[src/rtl/exp_accumulate_block.sv]
// exp_accumulate_block
// Softmax exponent stage. Takes the non-positive differences (x - max) from
// the max-subtract stage, computes exp(x) in fixed point with a 3-cycle
// pipeline, streams each exp value out with its index in the frame, and
// accumulates the frame sum (softmax denominator) for the divide stage.
//
// Ports:
//   clock_i      rising-edge clock
//   reset_i      synchronous active-high reset
//   valid_i      sub_data_i valid this cycle (no backpressure)
//   sub_data_i   signed x - max, FRAC_BITS fractional bits
//   exp_o        unsigned Q1.15 exp(x), 1.0 = 32768 (held while valid_o = 0)
//   valid_o      exp_o / index_o valid, 3 cycles after valid_i
//   index_o      element index of exp_o within the frame, 0..N-1
//   sum_o        unsigned Q.15 sum of the frame's exp values (held)
//   sum_valid_o  one-cycle pulse alongside the last element of a frame
module exp_accumulate_block #(
  parameter int DATA_SIZE      = 16,
  parameter int NUMBER_OF_DATA = 10,
  parameter int FRAC_BITS      = 8,
  parameter int SUM_WIDTH      = 16 + $clog2(NUMBER_OF_DATA)
) (
  input  logic                              clock_i,
  input  logic                              reset_i,
  input  logic                              valid_i,
  input  logic signed [DATA_SIZE:0]         sub_data_i,
  output logic [15:0]                       exp_o,
  output logic                              valid_o,
  output logic [$clog2(NUMBER_OF_DATA)-1:0] index_o,
  output logic [SUM_WIDTH-1:0]              sum_o,
  output logic                              sum_valid_o
);

  localparam int XW    = DATA_SIZE + 1;
  localparam int PW    = XW + 17;         // signed x * unsigned 16-bit constant
  localparam int SHIFT = FRAC_BITS + 15;  // fraction bits of the product
  localparam int KW    = PW - SHIFT;      // integer-part width of the product
  localparam int IDX_W = $clog2(NUMBER_OF_DATA);

  // log2(e) in Q1.15, carried as a positive 17-bit signed operand
  localparam logic signed [16:0]    LOG2E_Q15 = 17'sd47274;
  localparam logic signed [KW-1:0]  S_SAT     = KW'(31);
  localparam logic [IDX_W-1:0]      LAST_IDX  = IDX_W'(NUMBER_OF_DATA - 1);

  // 2^(j/64) in Q1.15, j = 0..63 (32768..64830)
  logic [15:0] lut_rom [64];
  for (genvar gi = 0; gi < 64; gi++) begin : g_lut
    localparam real         ENTRY_R = 32768.0 * (2.0 ** (real'(gi) / 64.0));
    localparam logic [15:0] ENTRY   = 16'($rtoi(ENTRY_R + 0.5));
    assign lut_rom[gi] = ENTRY;
  end

  // ---------------- Stage 1: clamp and scale to base 2 ----------------
  logic signed [XW-1:0]   x_clamped;
  logic signed [PW-1:0]   p_full;
  logic signed [KW+5:0]   p_d;          // integer part + top 6 fraction bits
  logic                   unused_p_low;

  assign x_clamped    = sub_data_i[XW-1] ? sub_data_i : '0;
  assign p_full       = x_clamped * LOG2E_Q15;
  assign p_d          = p_full[PW-1:SHIFT-6];
  assign unused_p_low = ^p_full[SHIFT-7:0];

  // ---------------- Stage 2: split y into integer and fraction ----------------
  logic signed [KW+5:0] p_q;
  logic                 valid1_q;
  logic signed [KW-1:0] k;
  logic signed [KW-1:0] neg_k;
  logic [5:0]           j;
  logic [4:0]           s_d;

  // The register keeps only floor(y) and the top fraction bits, so k is the
  // arithmetic right shift of the full product.
  assign k     = p_q[KW+5:6];
  assign j     = p_q[5:0];
  assign neg_k = -k;
  // Any shift of 16 or more already yields 0; saturating keeps s narrow.
  assign s_d   = (neg_k > S_SAT) ? 5'd31 : neg_k[4:0];

  // ---------------- Stage 3: shift and accumulate ----------------
  logic [15:0]          lut_q;
  logic [4:0]           s_q;
  logic                 valid2_q;
  logic [15:0]          exp_d;
  logic [IDX_W-1:0]     cnt_q;
  logic [SUM_WIDTH-1:0] acc_q;
  logic [SUM_WIDTH-1:0] acc_d;

  assign exp_d = (s_q >= 5'd16) ? 16'd0 : (lut_q >> s_q);
  assign acc_d = acc_q + {{(SUM_WIDTH-16){1'b0}}, exp_d};

  logic [15:0]          exp_q;
  logic                 valid_o_q;
  logic [IDX_W-1:0]     index_q;
  logic [SUM_WIDTH-1:0] sum_q;
  logic                 sum_valid_q;

  always_ff @(posedge clock_i) begin
    if (reset_i) begin
      p_q         <= '0;
      valid1_q    <= 1'b0;
      lut_q       <= '0;
      s_q         <= '0;
      valid2_q    <= 1'b0;
      cnt_q       <= '0;
      acc_q       <= '0;
      exp_q       <= '0;
      valid_o_q   <= 1'b0;
      index_q     <= '0;
      sum_q       <= '0;
      sum_valid_q <= 1'b0;
    end else begin
      p_q         <= p_d;
      valid1_q    <= valid_i;
      lut_q       <= lut_rom[j];
      s_q         <= s_d;
      valid2_q    <= valid1_q;
      valid_o_q   <= valid2_q;
      sum_valid_q <= 1'b0;
      if (valid2_q) begin
        exp_q   <= exp_d;
        index_q <= cnt_q;
        if (cnt_q == LAST_IDX) begin
          // Frame complete: publish the sum and restart from 0 so a
          // back-to-back frame needs no bubble.
          cnt_q       <= '0;
          acc_q       <= '0;
          sum_q       <= acc_d;
          sum_valid_q <= 1'b1;
        end else begin
          cnt_q <= cnt_q + 1'b1;
          acc_q <= acc_d;
        end
      end
    end
  end

  assign exp_o       = exp_q;
  assign valid_o     = valid_o_q;
  assign index_o     = index_q;
  assign sum_o       = sum_q;
  assign sum_valid_o = sum_valid_q;

endmodule

[config.mk]
export PLATFORM = ihp-sg13g2
export DESIGN_NAME = exp_accumulate_block
export DESIGN_NICKNAME = d
export VERILOG_FILES = /design/src/rtl/exp_accumulate_block.sv
export SDC_FILE = /design/constraint.sdc
export NUM_CORES = 1
export LEC_CHECK = 0
export ABC_AREA = 1
export BUFFER_PORTS_ARGS = -buffer_cell sg13g2_buf_2
export CORE_UTILIZATION = 50
export CTS_BUF_LIST = sg13g2_buf_16
export DETAILED_ROUTE_END_ITERATION = 16
export PLACE_DENSITY = 0.68
export SYNTH_ARGS = -nofsm -noshare
export SYNTH_HDL_FRONTEND = slang
export SYNTH_SLANG_ARGS = --single-unit
[constraint.sdc]
create_clock -name clock_i -period 4.3 [get_ports clock_i]
set_clock_uncertainty 0.15 [all_clocks]
set_input_delay 0.215 -clock clock_i [delete_from_list [all_inputs] [get_ports clock_i]]
set_output_delay 0.215 -clock clock_i [all_outputs]
set_load 0.02 [all_outputs]
# --- Word level (Yosys, flattened, before mapping) ---
# Memories as Yosys holds them, arrays and structs flattened. A register that Yosys moved wholly into a read port is not among the register bits.
# Cells that the tools add are included.
totals:
  memories: 1
  elab_cells: 30
  latchBits: 0
  ff_bits: 90
  mem_bits_ro: 1024
  ramBits: 0
  out_inout_bits: 42
  inputBits: 20
classes:
  multipliers: 1
  n_reduce_logical: 2
  shift: 1
  n_div: 0
  n_mux: 6
  n_bitwise: 2
  eq_ne: 1
  order_cmp: 2
  n_addsub: 3
mem_list:
  columns: ["memory", "depth", "word_bits", "rd", "rd_clocked_by_memory_dff", "write_ports", "line_no", "text"]
  rows:
  - ["(no name shown)", 64, 16, 1, 1, 0, "115", "lut_q <= lut_rom[j];"]
op_table:
  columns: ["operator", "count"]
  rows:
  - ["17-bit by 16-bit multiplier with 33-bit output, second input constant", 1]
  - ["20-bit by 16-bit adder with 20-bit output", 1]
  - ["20-bit two-way mux", 1]
  - ["17-bit two-way mux", 1]
  - ["16-bit two-way mux", 1]
  - ["16-bit by 5-bit right shift with 16-bit output", 1]
  - ["11-bit by 6-bit greater-than comparator with 1-bit output, second input constant", 1]
  - ["11-bit negator", 1]
  - ["6-bit NOT with 7-bit output", 1]
  - ["5-bit greater-or-equal comparator, second input constant", 1]
  - ["5-bit two-way mux", 1]
  - ["4-bit by 1-bit adder with 4-bit output, second input constant", 1]
  - ["4-bit equality test, second input constant", 1]
  - ["4-bit two-way mux", 1]
  - ["2-bit AND reduction", 1]
  - ["2-bit OR reduction", 1]
  - ["1-bit two-way mux", 1]
  - ["1-bit NOT", 1]

# --- Depth between registers and ports, before layout ---
# Gate-level depths: netlist of run 1.
depth:
  depth_word: 4
  mapped_depth: 40
  depth_no_buf: 38

# --- Worst setup path after synthesis of run 1 ---
# No wires, ideal clock.
synth_timing:
  kind: "in2reg"
  start: "input sub_data_i[16]"
  end: "register p_q[12]"
  cell_stages: 25
  path_slack_ns: 1.248
  path_buffers: 2
  arrival_time_ns: 2.779
  required_ns: 4.026
  setup_time_ns: 0.124
  path_cell_list: "buf_16 > nand2_2 > buf_8 > o21ai_1 > xnor2_1 > xnor2_1 > xnor2_1 > xor2_1 > xnor2_1 > xor2_1 > xor2_1 > nand2_1 > nand2_1 > xnor2_1 > o21ai_1 > xor2_1 > nand2_2 > nor2_2 > nand2_1 > and2_2 > o21ai_1 > nand2_2 > nand2_2 > xnor2_1 > nor2_1"
synth_between:
  elab_chain_cells: 2
synth_lines:
  columns: ["element", "line_no", "text"]
  rows:
  - ["start: declaration", "26", "input logic signed [DATA_SIZE:0] sub_data_i,"]
  - ["17-bit two-way mux", "59", "assign x_clamped = sub_data_i[XW-1] ? sub_data_i : '0;"]
  - ["17-bit by 16-bit multiplier with 33-bit output", "60", "assign p_full = x_clamped * LOG2E_Q15;"]
  - ["end signal: assignment", "113", "p_q <= p_d;"]
  - ["end: declaration", "65", "logic signed [KW+5:0] p_q;"]
# Every way passes these cells.
# A chain may end at the register's enable or synchronous reset.

# --- Worst setup path in the final report of run 1 ---
layout_timing:
  start: "register s_q[0]"
  end: "register acc_q[17]"
layout_between:
  elab_chain_cells: 4
  elab_cells_between_ends: 5
  classes_between: "add/sub (1); order compare (1); shift (1); mux (2)"
layout_lines:
  columns: ["element", "line_no", "text"]
  rows:
  - ["start: declaration", "82", "logic [4:0] s_q;"]
  - ["start signal: assignment", "103", "s_q <= '0;"]
  - ["start signal: assignment", "116", "s_q <= s_d;"]
  - ["16-bit by 5-bit right shift with 16-bit output / 5-bit greater-or-equal comparator (equally long branches)", "89", "assign exp_d = (s_q >= 5'd16) ? 16'd0 : (lut_q >> s_q);"]
  - ["16-bit two-way mux *", "89", null]
  - ["20-bit by 16-bit adder with 20-bit output *", "90", "assign acc_d = acc_q + {{(SUM_WIDTH-16){1'b0}}, exp_d};"]
  - ["20-bit two-way mux *", "123", "if (cnt_q == LAST_IDX) begin"]
  - ["end signal: assignment", "106", "acc_q <= '0;"]
  - ["end signal: assignment", "127", "acc_q <= '0;"]
  - ["end signal: assignment", "132", "acc_q <= acc_d;"]
  - ["end: declaration", "86", "logic [SUM_WIDTH-1:0] acc_q;"]
# Every way passes the cells marked *; elsewhere a longest branch is shown, timed or not.

==> results of run 1 <==
## per-layer routing
metal / vias to the layer above / global-route usage [%] / part of all wire [%]
Metal5: - / 0 / 0.28
Metal4: 10 / 0 / 4.2
Metal3: 288 / 14.8 / 43
Metal2: 5259 / 23.5 / 53
Metal1: 6357 / - / -
## cell families (layout without fill, tap and decap cells)
group | count (synthesis) | after routing | synth area share, %
buf+inv | 330 | 400 | 11.3
flops | 105 | 105 | 24.4
other cells | 1 | 105 | 0.0344
simple gates | 910 | 910 | 35.0
mux | 7 | 7 | 0.601
compound gates | 381 | 381 | 17.0
xor+xnor | 171 | 171 | 11.8
## power groups by stage
stage	logic, uW	registers [uW]	clock network (uW)
after global placement	2760	1630	0
after detailed placement	2790	1630	0
after global routing	3180	1640	907
after CTS	2800	1620	871
after floorplan	2300	1590	0
final	2830	1620	857
## worst register-to-register path: cells and delay by family, from the launching register on
family / cells / stage delay [ps]
simple gates: 27 / 2100
compound gates: 4 / 470
buf+inv: 2 / 360
xor+xnor: 2 / 310
flops: 1 / 260
## how the worst min path moves through the flow
| stage | start | endpoint | slack (ps) | depth (start not counted) |
|---|---|---|---|---|
| after global routing | reset_i | valid_o$_SDFF_PP0_ | 100 | 2 |
| after global placement | valid1_q$_SDFF_PP0_ | valid2_q$_SDFF_PP0_ | 100 | 1 |
| after CTS | reset_i | valid_o$_SDFF_PP0_ | 70 | 2 |
| after detailed placement | valid1_q$_SDFF_PP0_ | valid2_q$_SDFF_PP0_ | 100 | 1 |
| after floorplan | valid1_q$_SDFF_PP0_ | valid2_q$_SDFF_PP0_ | 100 | 1 |
| final | reset_i | valid_o$_SDFF_PP0_ | 70 | 2 |
## timing repair
| item | CTS | global route |
|---|---|---|
| endpoints found under the setup margin | 0 | 0 |
| hold buffers | 1 | 0 |
| hold endpoints to repair | 1 | 0 |
| setup buffers | 0 | 0 |
## final cells by class
type | count | area (um^2)
clock buffers | 17 | 771
clock inverters | 7 | 38.1
fillers | 2511 | 18300
inverters | 246 | 1420
multi-input cells | 1469 | 13600
flip-flops and latches | 105 | 5140
tie cells | 105 | 762
repair buffers | 130 | 1060
## cell usage in the layout, fill, tap and decap left out, types with 44 or more instances in the layout
master    instances
xor2_1           44
buf_2            61
nand2_2          59
inv_1           231
tiehi           105
dfrbpq_1        105
nand3_1         119
o21ai_1         160
buf_1            68
xnor2_1         127
a21oi_1         182
nand2b_1         52
nand2_1         397
nor2_1          180
## flip-flops by register name, indices dropped and copies added, names as in the netlist
name         flops
acc_q           20
cnt_q            4
exp_o           16
index_o          4
lut_q           16
p_q             16
s_q              5
sum_o           20
sum_valid_o      1
valid1_q         1
valid2_q         1
valid_o          1
## metrics by stage
| step | instances | hold slack (ps) |
|---|---|---|
| finish | 2079 | 67.4 |
| global placement | 2054 | 97.6 |
| CTS | 2079 | 68.0 |
| floorplan | 2009 | 96.4 |
| detailed placement | 2054 | 99.7 |
| global route | 2079 | 99.7 |
==> results by group, run 1 <==
Synth
  – Post-synth top flop: dfrbpq_1
  – Cell taking the most area after synthesis: dfrbpq_1
  – Top cells by area, synth: dfrbpq_1, nand2_1, xnor2_1
  – FF+latch count, synth: 105
  – Post-synthesis sequential area ratio: 24.4%
  – Top cell type's share of synthesized area: 24.4%
  – Synth unique cells: 37
  – Most numerous cell in the Yosys netlist: nand2_1
  – Cell area after synthesis: 21100 um^2
  – Synthesized instance count: 1905
  – Post-synthesis area per instance: 11.1 um^2
  – Yosys warnings: 1
  – Synth top cells by count: nand2_1, inv_1, a21oi_1

Route
  – WL final: 40.6 mm
  – Wirelength per Cell: 19.5 um
  – WL Metal4: 1.71 mm
  – Vias: 11900
  – Final ANT Viol Nets: 0
  – Metal2 Routed Length: 21.4 mm
  – Vias per std cell: 5.73
  – DR pass1 iterations: 5
  – Drt drc: 0
  – DR iter-0 viols: 648
  – Metal3 WL: 17.4 mm

Power
  – Clk pwr share: 16.1%
  – P_sw: 2190 uW
  – Cell Int Power: 3120 uW
  – Sequential power share: 30.6%
  – Peak VDD IR: 14.4 mV
  – Final Power: 5310 uW
  – Pleak: 1.22 uW
  – Power Density: 233 nW/um^2
  – Combinational share of power: 53.3%
  – Switching share of power: 41.2%

Worst setup path
  – Buf+Inv Stages, Crit Path: 2
  – Worst Setup EP: acc_q[17]$_SDFFE_PP0P_
  – Setup crit start: s_q[0]$_SDFF_PP0_
  – Startpoint types: flop
  – Req. time, crit path: 4240 ps
  – Worst path arrival time: 3690 ps
  – Family with the most delay on the worst path: simple AND/OR/NAND/NOR gates
  – Critical path depth in cells: 35
  – R2R Setup Slk: 550 ps
  – Reg2reg path depth: 35
  – Most used cell, CP: nand2_1
  – R2R Path Start: s_q[0]$_SDFF_PP0_
  – Critical Path Fanout Max: 8
  – R2R Path End: acc_q[17]$_SDFFE_PP0P_
  – CP endpoint kind: flop
  – Critical path class: flop to flop
  – CP max stage delay: 260 ps
  – Critical Path Slowest Stage Cell: dfrbpq_1

Die
  – Die Y: 241 um
  – Full die area: 57800 um^2
  – Well Taps: 0
  – Chip width: 241 um
  – Core area: 41100 um^2
  – Boundary Pins: 62
  – Cell Rows: 53
  – Starting Density: 51.4%

Place
  – RePlAce Congestion: 0.491
  – HPWL Detailed: 34.2 mm
  – IO buf count: 61
  – DP Worst Slack: 521 ps
  – Placed cell areas: 22000 um^2

Clocking
  – CTS Buf Count: 17
  – # H-tree levels: 4
  – Reg clk slew, reported paths: 30 ps
  – CTS sink cnt: 105
  – Clock root cell: buf_16
  – Worst-skew pair later-pin latency: 220 ps
  – CTS tree: done
  – # resized after CTS: 0
  – Clock Tree Buf Depth: 2

GRT
  – Vias in the first global route: 11600
  – Initial antenna violation count: 0
  – Gr ovfl total: 0
  – Tot GR Track Use: 9.35%
  – First-pass GRT wire length: 66.5 mm
  – Largest net degree at the start of global routing: 17

Timing
  – Final setup viols: 0
  – RSZ-0062 raised after global routing: false
  – Fin. Hold Viols: 0
  – Setup TNS: 0 ps
  – Worst setup margin: 550 ps
  – Final min period: 3750 ps
  – Final period utilization: 87.2%
  – Slew margin rel.: 86.5%
  – Final-report max-slew violation count: 0
  – Slew @ Worst Pin: 339 ps
  – Max Clk Rate: 0.267 GHz
  – Pins over their fanout limit: 1

Status
  – Outcome: finished, violations left
  – Failing checks: fanout limit

Cells and area
  – Share of layout cells above drive strength 1: 8.32%
  – Final nets: 2094
  – Finished Cell Area: 22800 um^2
  – Final Core Density: 55.5%
  – N_diodes: 0
  – Area added between synthesis and finish: 7.89%

Flow run
  – Max-Cap Viols: 0

Worst hold path
  – Hold Path Class: primary input to flop
Power figures use the tool's default switching activity.
==> inputs of run 2 (changes only) <==
==> constraint.sdc (replaced) <==
create_clock -name clock_i -period 3.82 [get_ports clock_i]
set_clock_uncertainty 0.15 [all_clocks]
set_input_delay 0.191 -clock clock_i [delete_from_list [all_inputs] [get_ports clock_i]]
set_output_delay 0.191 -clock clock_i [all_outputs]
set_load 0.02 [all_outputs]
==> run 2 against run 1 <==
The run still ends with fanout limit unresolved. Die area is the same. Hold slack lost 14 ps. Maximum frequency increased by 7.6%. Global-route usage shrank 0.12 points. Critical path type unchanged. Register-to-register slack got worse by 210 ps. Wire length is 0.72% lower. Clock-buffer cell count did not move. Sequential power is 12% higher. Largest cell class unchanged. Power up 13%. Sequential share of layout area down 0.081 points. Largest power group unchanged. Critical endpoint is now acc_q[19]$_SDFFE_PP0P_. First-iteration DRC count down 9.0%.
==> results by group, run 2 (synthesized netlist as in run 1, its figures left out) <==
Status
  – Outcome: finished, violations left
  – Failing checks: fanout limit

Die
  – Cell Rows: 53
  – Full die area: 57800 um^2
  – Boundary Pins: 62
  – Well Taps: 0
  – Chip width: 241 um
  – Core area: 41100 um^2
  – Starting Density: 51.4%
  – Die Y: 241 um

Clocking
  – Reg clk slew, reported paths: 30 ps
  – CTS tree: done
  – CTS sink cnt: 105
  – CTS Buf Count: 17
  – Worst-skew pair later-pin latency: 220 ps
  – Clock Tree Buf Depth: 2
  – Clock root cell: buf_16
  – # H-tree levels: 4

Timing
  – RSZ-0062 raised after global routing: true
  – Final period utilization: 91.2%
  – Final setup viols: 0
  – Slew margin rel.: 84.6%
  – Final-report max-slew violation count: 0
  – Final min period: 3480 ps
  – Max Clk Rate: 0.287 GHz
  – Pins over their fanout limit: 1
  – Fin. Hold Viols: 0
  – Slew @ Worst Pin: 387 ps

Route
  – Drt drc: 0
  – Vias per std cell: 5.69
  – WL final: 40.3 mm
  – Final ANT Viol Nets: 0
  – DR iter-0 viols: 590
  – Wirelength per Cell: 19.3 um
  – Vias: 11900
  – DR pass1 iterations: 5

GRT
  – Largest net degree at the start of global routing: 17
  – Gr ovfl total: 0
  – Tot GR Track Use: 9.23%
  – Vias in the first global route: 11500
  – First-pass GRT wire length: 65.6 mm
  – Initial antenna violation count: 0

Power
  – Clk pwr share: 16.1%
  – Cell Int Power: 3530 uW
  – Pleak: 1.22 uW
  – Power Density: 263 nW/um^2
  – Sequential power share: 30.2%
  – Peak VDD IR: 7.60 mV
  – Combinational share of power: 53.7%
  – P_sw: 2470 uW
  – Switching share of power: 41.1%

Worst setup path
  – Startpoint types: flop
  – Most used cell, CP: nand2_1
  – R2R Setup Slk: 340 ps
  – Reg2reg path depth: 37
  – R2R Path Start: s_q[0]$_SDFF_PP0_
  – Critical path class: flop to flop
  – Worst path arrival time: 3420 ps
  – Setup crit start: s_q[0]$_SDFF_PP0_
  – Critical Path Slowest Stage Cell: dfrbpq_1
  – Req. time, crit path: 3760 ps
  – CP max stage delay: 260 ps
  – R2R Path End: acc_q[19]$_SDFFE_PP0P_
  – Worst Setup EP: acc_q[19]$_SDFFE_PP0P_
  – CP endpoint kind: flop
  – Critical Path Fanout Max: 7

Cells and area
  – Area added between synthesis and finish: 8.27%
  – Finished Cell Area: 22900 um^2
  – N_diodes: 0
  – # fillers: 2495
  – Commonest cells after routing, fill and taps aside: nand2_1, inv_1, a21oi_1, nor2_1, o21ai_1
  – Share of layout cells above drive strength 1: 8.57%
  – Post-Layout Cell Count: 2088
  – Final nets: 2103
  – Most common cell after layout, fill and taps aside: nand2_1

Flow run
  – Max-Cap Viols: 0

Place
  – RePlAce Congestion: 0.491
  – Placed cell areas: 22000 um^2
  – IO buf count: 61
  – HPWL Detailed: 33.9 mm
  – Post-Place Cells: 2060

Worst hold path
  – WHS Path Cells: 2
  – Hold Path Class: primary input to flop
==> run 2: changes by cell type in the layout (fill, tap and decap cells not counted), sizes merged <==
cell,previous run,this run
buf,146,155
==> run 2: stage by stage <==
stage          power (uW)  hold WS (ps)  TNS, ps  setup WS [ps]  util, %
6_report             6000          53.6        0            336     55.7
5_1_grt              6470          58.1    -48.4          -30.8     55.7
4_1_cts              5980          50.4        0            337     55.6
3_5_place_dp         4990          98.9        0            203     53.6
3_3_place_gp         4960          98.7        0            297     53.6
2_1_floorplan        4380          96.4        0            792        -
==> run 2: area by class of cell <==
type	count	area [um^2]	area share, %
Timing Repair Buffer	139	1130	4.96
Clock inverter	7	38.1	0.167
Tie cell	105	762	3.33
Clock buffer	17	771	3.37
Sequential cell	105	5140	22.5
Inverter	246	1420	6.20
Multi-Input combinational cell	1469	13600	59.5
==> run 2: power groups by stage <==
stage	clock (uW)	combinational, uW	sequential [uW]
2_1_floorplan	0	2590	1790
3_3_place_gp	0	3140	1820
3_5_place_dp	0	3170	1820
4_1_cts	988	3180	1810
5_1_grt	1030	3610	1820
6_report	969	3220	1810
==> run 2: critical path: cells and delay by family, from the launching register on <==
kind / cells / cell delay (ps)
simple gates: 30 / 2260
buf+inv: 3 / 340
compound gates: 4 / 320
flops: 1 / 260
==> run 2: worst min path at each step <==
stage	start	to	slack, ps
6_report	reset_i	acc_q[4]$_SDFFE_PP0P_	50
5_1_grt	reset_i	acc_q[4]$_SDFFE_PP0P_	60
4_1_cts	reset_i	acc_q[4]$_SDFFE_PP0P_	50
3_5_place_dp	valid1_q$_SDFF_PP0_	valid2_q$_SDFF_PP0_	100
3_3_place_gp	valid1_q$_SDFF_PP0_	valid2_q$_SDFF_PP0_	100
2_1_floorplan	valid1_q$_SDFF_PP0_	valid2_q$_SDFF_PP0_	100
==> run 2: timing repair <==
item	4_1_cts	5_1_grt
setup buffers	0	3
hold buffers	1	0
endpoints found under the setup margin	0	8
resized for setup	0	4
hold endpoints to repair	1	0
==> run 2: metal layers <==
layer / vias up / wire length [um] / track usage (%)
Metal4: 8 / 1690 / 0.0906
Metal1: 6388 / - / -
Metal3: 293 / 17900 / 14.8
Metal5: - / 29 / 0
Metal2: 5202 / 20700 / 22.8
==> inputs of run 3 (changes only) <==
--- a/config.mk
+++ b/config.mk
@@ -7,10 +7,12 @@
 export LEC_CHECK = 0
 export ABC_AREA = 1
 export BUFFER_PORTS_ARGS = -buffer_cell sg13g2_buf_2
-export CORE_UTILIZATION = 50
+export CELL_PAD_IN_SITES_DETAIL_PLACEMENT = 1
+export CELL_PAD_IN_SITES_GLOBAL_PLACEMENT = 1
+export CORE_UTILIZATION = 48
 export CTS_BUF_LIST = sg13g2_buf_16
 export DETAILED_ROUTE_END_ITERATION = 16
-export PLACE_DENSITY = 0.68
+export PLACE_DENSITY = 0.84
 export SYNTH_ARGS = -nofsm -noshare
 export SYNTH_HDL_FRONTEND = slang
 export SYNTH_SLANG_ARGS = --single-unit
==> run 3 against run 2 <==
The run still ends with fanout limit unresolved. Flip-flop and latch count stayed put. Maximum frequency is 2.0% lower. Clock-buffer cell count stayed put. Setup slack worse by 71 ps. Design area hardly changed. Die area is 3.6% higher. Non-clock buffer count is 2 lower. Register-to-register slack better by 110 ps. Power is 2.6% higher. Cell count hardly changed. Critical endpoint is now p_q[13]$_SDFF_PP0_. Largest cell class unchanged.
==> results by group, run 3 (synthesized netlist as in run 1, its figures left out) <==
Status
  – Outcome: finished, violations left
  – Failing checks: fanout limit

Die
  – Full die area: 59900 um^2
  – Die Y: 245 um
  – Boundary Pins: 62
  – Cell Rows: 55
  – Starting Density: 48.5%
  – Well Taps: 0
  – Core area: 43500 um^2
  – Chip width: 245 um

Worst setup path
  – R2R Setup Slk: 450 ps
  – CP max stage delay: 230 ps
  – Worst Setup EP: p_q[13]$_SDFF_PP0_
  – Critical Path Fanout Max: 8
  – Setup crit start: sub_data_i[16]
  – Reg2reg path depth: 35
  – Critical path class: primary input to flop
  – R2R Path Start: s_q[1]$_SDFF_PP0_
  – Most used cell, CP: xnor2_1
  – CP endpoint kind: flop
  – R2R Path End: acc_q[16]$_SDFFE_PP0P_
  – Critical Path Slowest Stage Cell: xnor2_1
  – Worst path arrival time: 3510 ps
  – Req. time, crit path: 3770 ps
  – Startpoint types: primary input

Clocking
  – Clock Tree Buf Depth: 2
  – Worst-skew pair later-pin latency: 220 ps
  – CTS Buf Count: 17
  – CTS sink cnt: 105
  – Clock root cell: buf_16
  – # H-tree levels: 4
  – CTS tree: done
  – Reg clk slew, reported paths: 30 ps

Cells and area
  – Finished Cell Area: 22900 um^2
  – Post-Layout Cell Count: 2086
  – N_diodes: 0
  – Final nets: 2101
  – Commonest cells after routing, fill and taps aside: nand2_1, inv_1, a21oi_1, nor2_1, o21ai_1
  – Share of layout cells above drive strength 1: 8.63%
  – Final Core Density: 52.5%
  – Area added between synthesis and finish: 8.22%
  – # fillers: 3477
  – Most common cell after layout, fill and taps aside: nand2_1

Timing
  – Fin. Hold Viols: 0
  – Final-report max-slew violation count: 0
  – Final period utilization: 93.1%
  – Max Clk Rate: 0.281 GHz
  – Slew margin rel.: 85.2%
  – RSZ-0062 raised after global routing: true
  – Setup TNS: 0 ps
  – Final min period: 3550 ps
  – Pins over their fanout limit: 1
  – Final setup viols: 0
  – Slew @ Worst Pin: 372 ps

Place
  – Post-Place Cells: 2060
  – IO buf count: 61
  – HPWL Detailed: 40.6 mm
  – RePlAce Congestion: 0.513
  – Placed cell areas: 22000 um^2

Worst hold path
  – Hold Path Class: primary input to flop

Power
  – Peak VDD IR: 17.3 mV
  – Pleak: 1.15 uW
  – Power Density: 270 nW/um^2
  – Final Power: 6160 uW

Route
  – Wirelength per Cell: 23.0 um
  – WL final: 48.0 mm
  – Final ANT Viol Nets: 0
  – DR pass1 iterations: 5
  – Vias: 12400
  – Vias per std cell: 5.92
  – Drt drc: 0
  – DR iter-0 viols: 873

Flow run
  – Max-Cap Viols: 0

GRT
  – Vias in the first global route: 12300
  – First-pass GRT wire length: 77.5 mm
  – Largest net degree at the start of global routing: 17
  – Gr ovfl total: 0
  – Tot GR Track Use: 10.7%
  – Initial antenna violation count: 0
==> run 3: critical path, delay by kind of cell <==
kind / cells / cell delay, ps
buffers and inverters: 4 / 540
xor gates and xnor gates: 11 / 1800
and+or+nand+nor: 13 / 970
==> run 3: area by class of cell <==
type	count	area [um^2]	share of cell area, %
multi-input cells	1469	13600	59.5
tie cells	105	762	3.33
inverters	246	1420	6.19
clock buffers	17	771	3.37
repair buffers	137	1120	4.91
flip-flops and latches	105	5140	22.5
clock inverters	7	38.1	0.167
==> run 3: where the power goes <==
part / total [uW] / internal (uW) / switching (uW)
Combinational: 3360 / 1140 / 2220
Clock: 971 / 647 / 323
Sequential: 1830 / 1740 / 87.3
==> run 3: worst min-delay path by stage <==
stage                     cells after the start  slack [ps]                start             endpoint
after floorplan                               1         100  valid1_q$_SDFF_PP0_  valid2_q$_SDFF_PP0_
after global placement                        1         110  valid1_q$_SDFF_PP0_  valid2_q$_SDFF_PP0_
after detailed placement                      1         120  valid1_q$_SDFF_PP0_  valid2_q$_SDFF_PP0_
after CTS                                     2          40              reset_i   valid_o$_SDFF_PP0_
after global routing                          2          40              reset_i   valid_o$_SDFF_PP0_
final                                         2          50              reset_i   valid_o$_SDFF_PP0_
==> run 3: through the flow <==
stage	worst slack (ps)	hold WS (ps)
floorplan	792	96.4
global placement	237	113
detailed placement	64.8	120
CTS	306	38.7
global route	-25.6	35.6
finish	265	54.4
==> run 3: what timing repair did <==
item,CTS,global route
setup buffers,0,1
setup endpoints to repair,0,12
hold buffers,1,0
resized for setup,0,4
endpoints found under the hold margin,1,0
==> run 3: metal layers <==
layer   up-vias  wire, um  track usage, %  share of wire (%)
Metal1     6406         -               -                  -
Metal2     5632     28100            30.2                 58
Metal3      317     17700            14.1                 37
Metal4        2      2170           0.234                4.5
Metal5        -        18               0              0.037
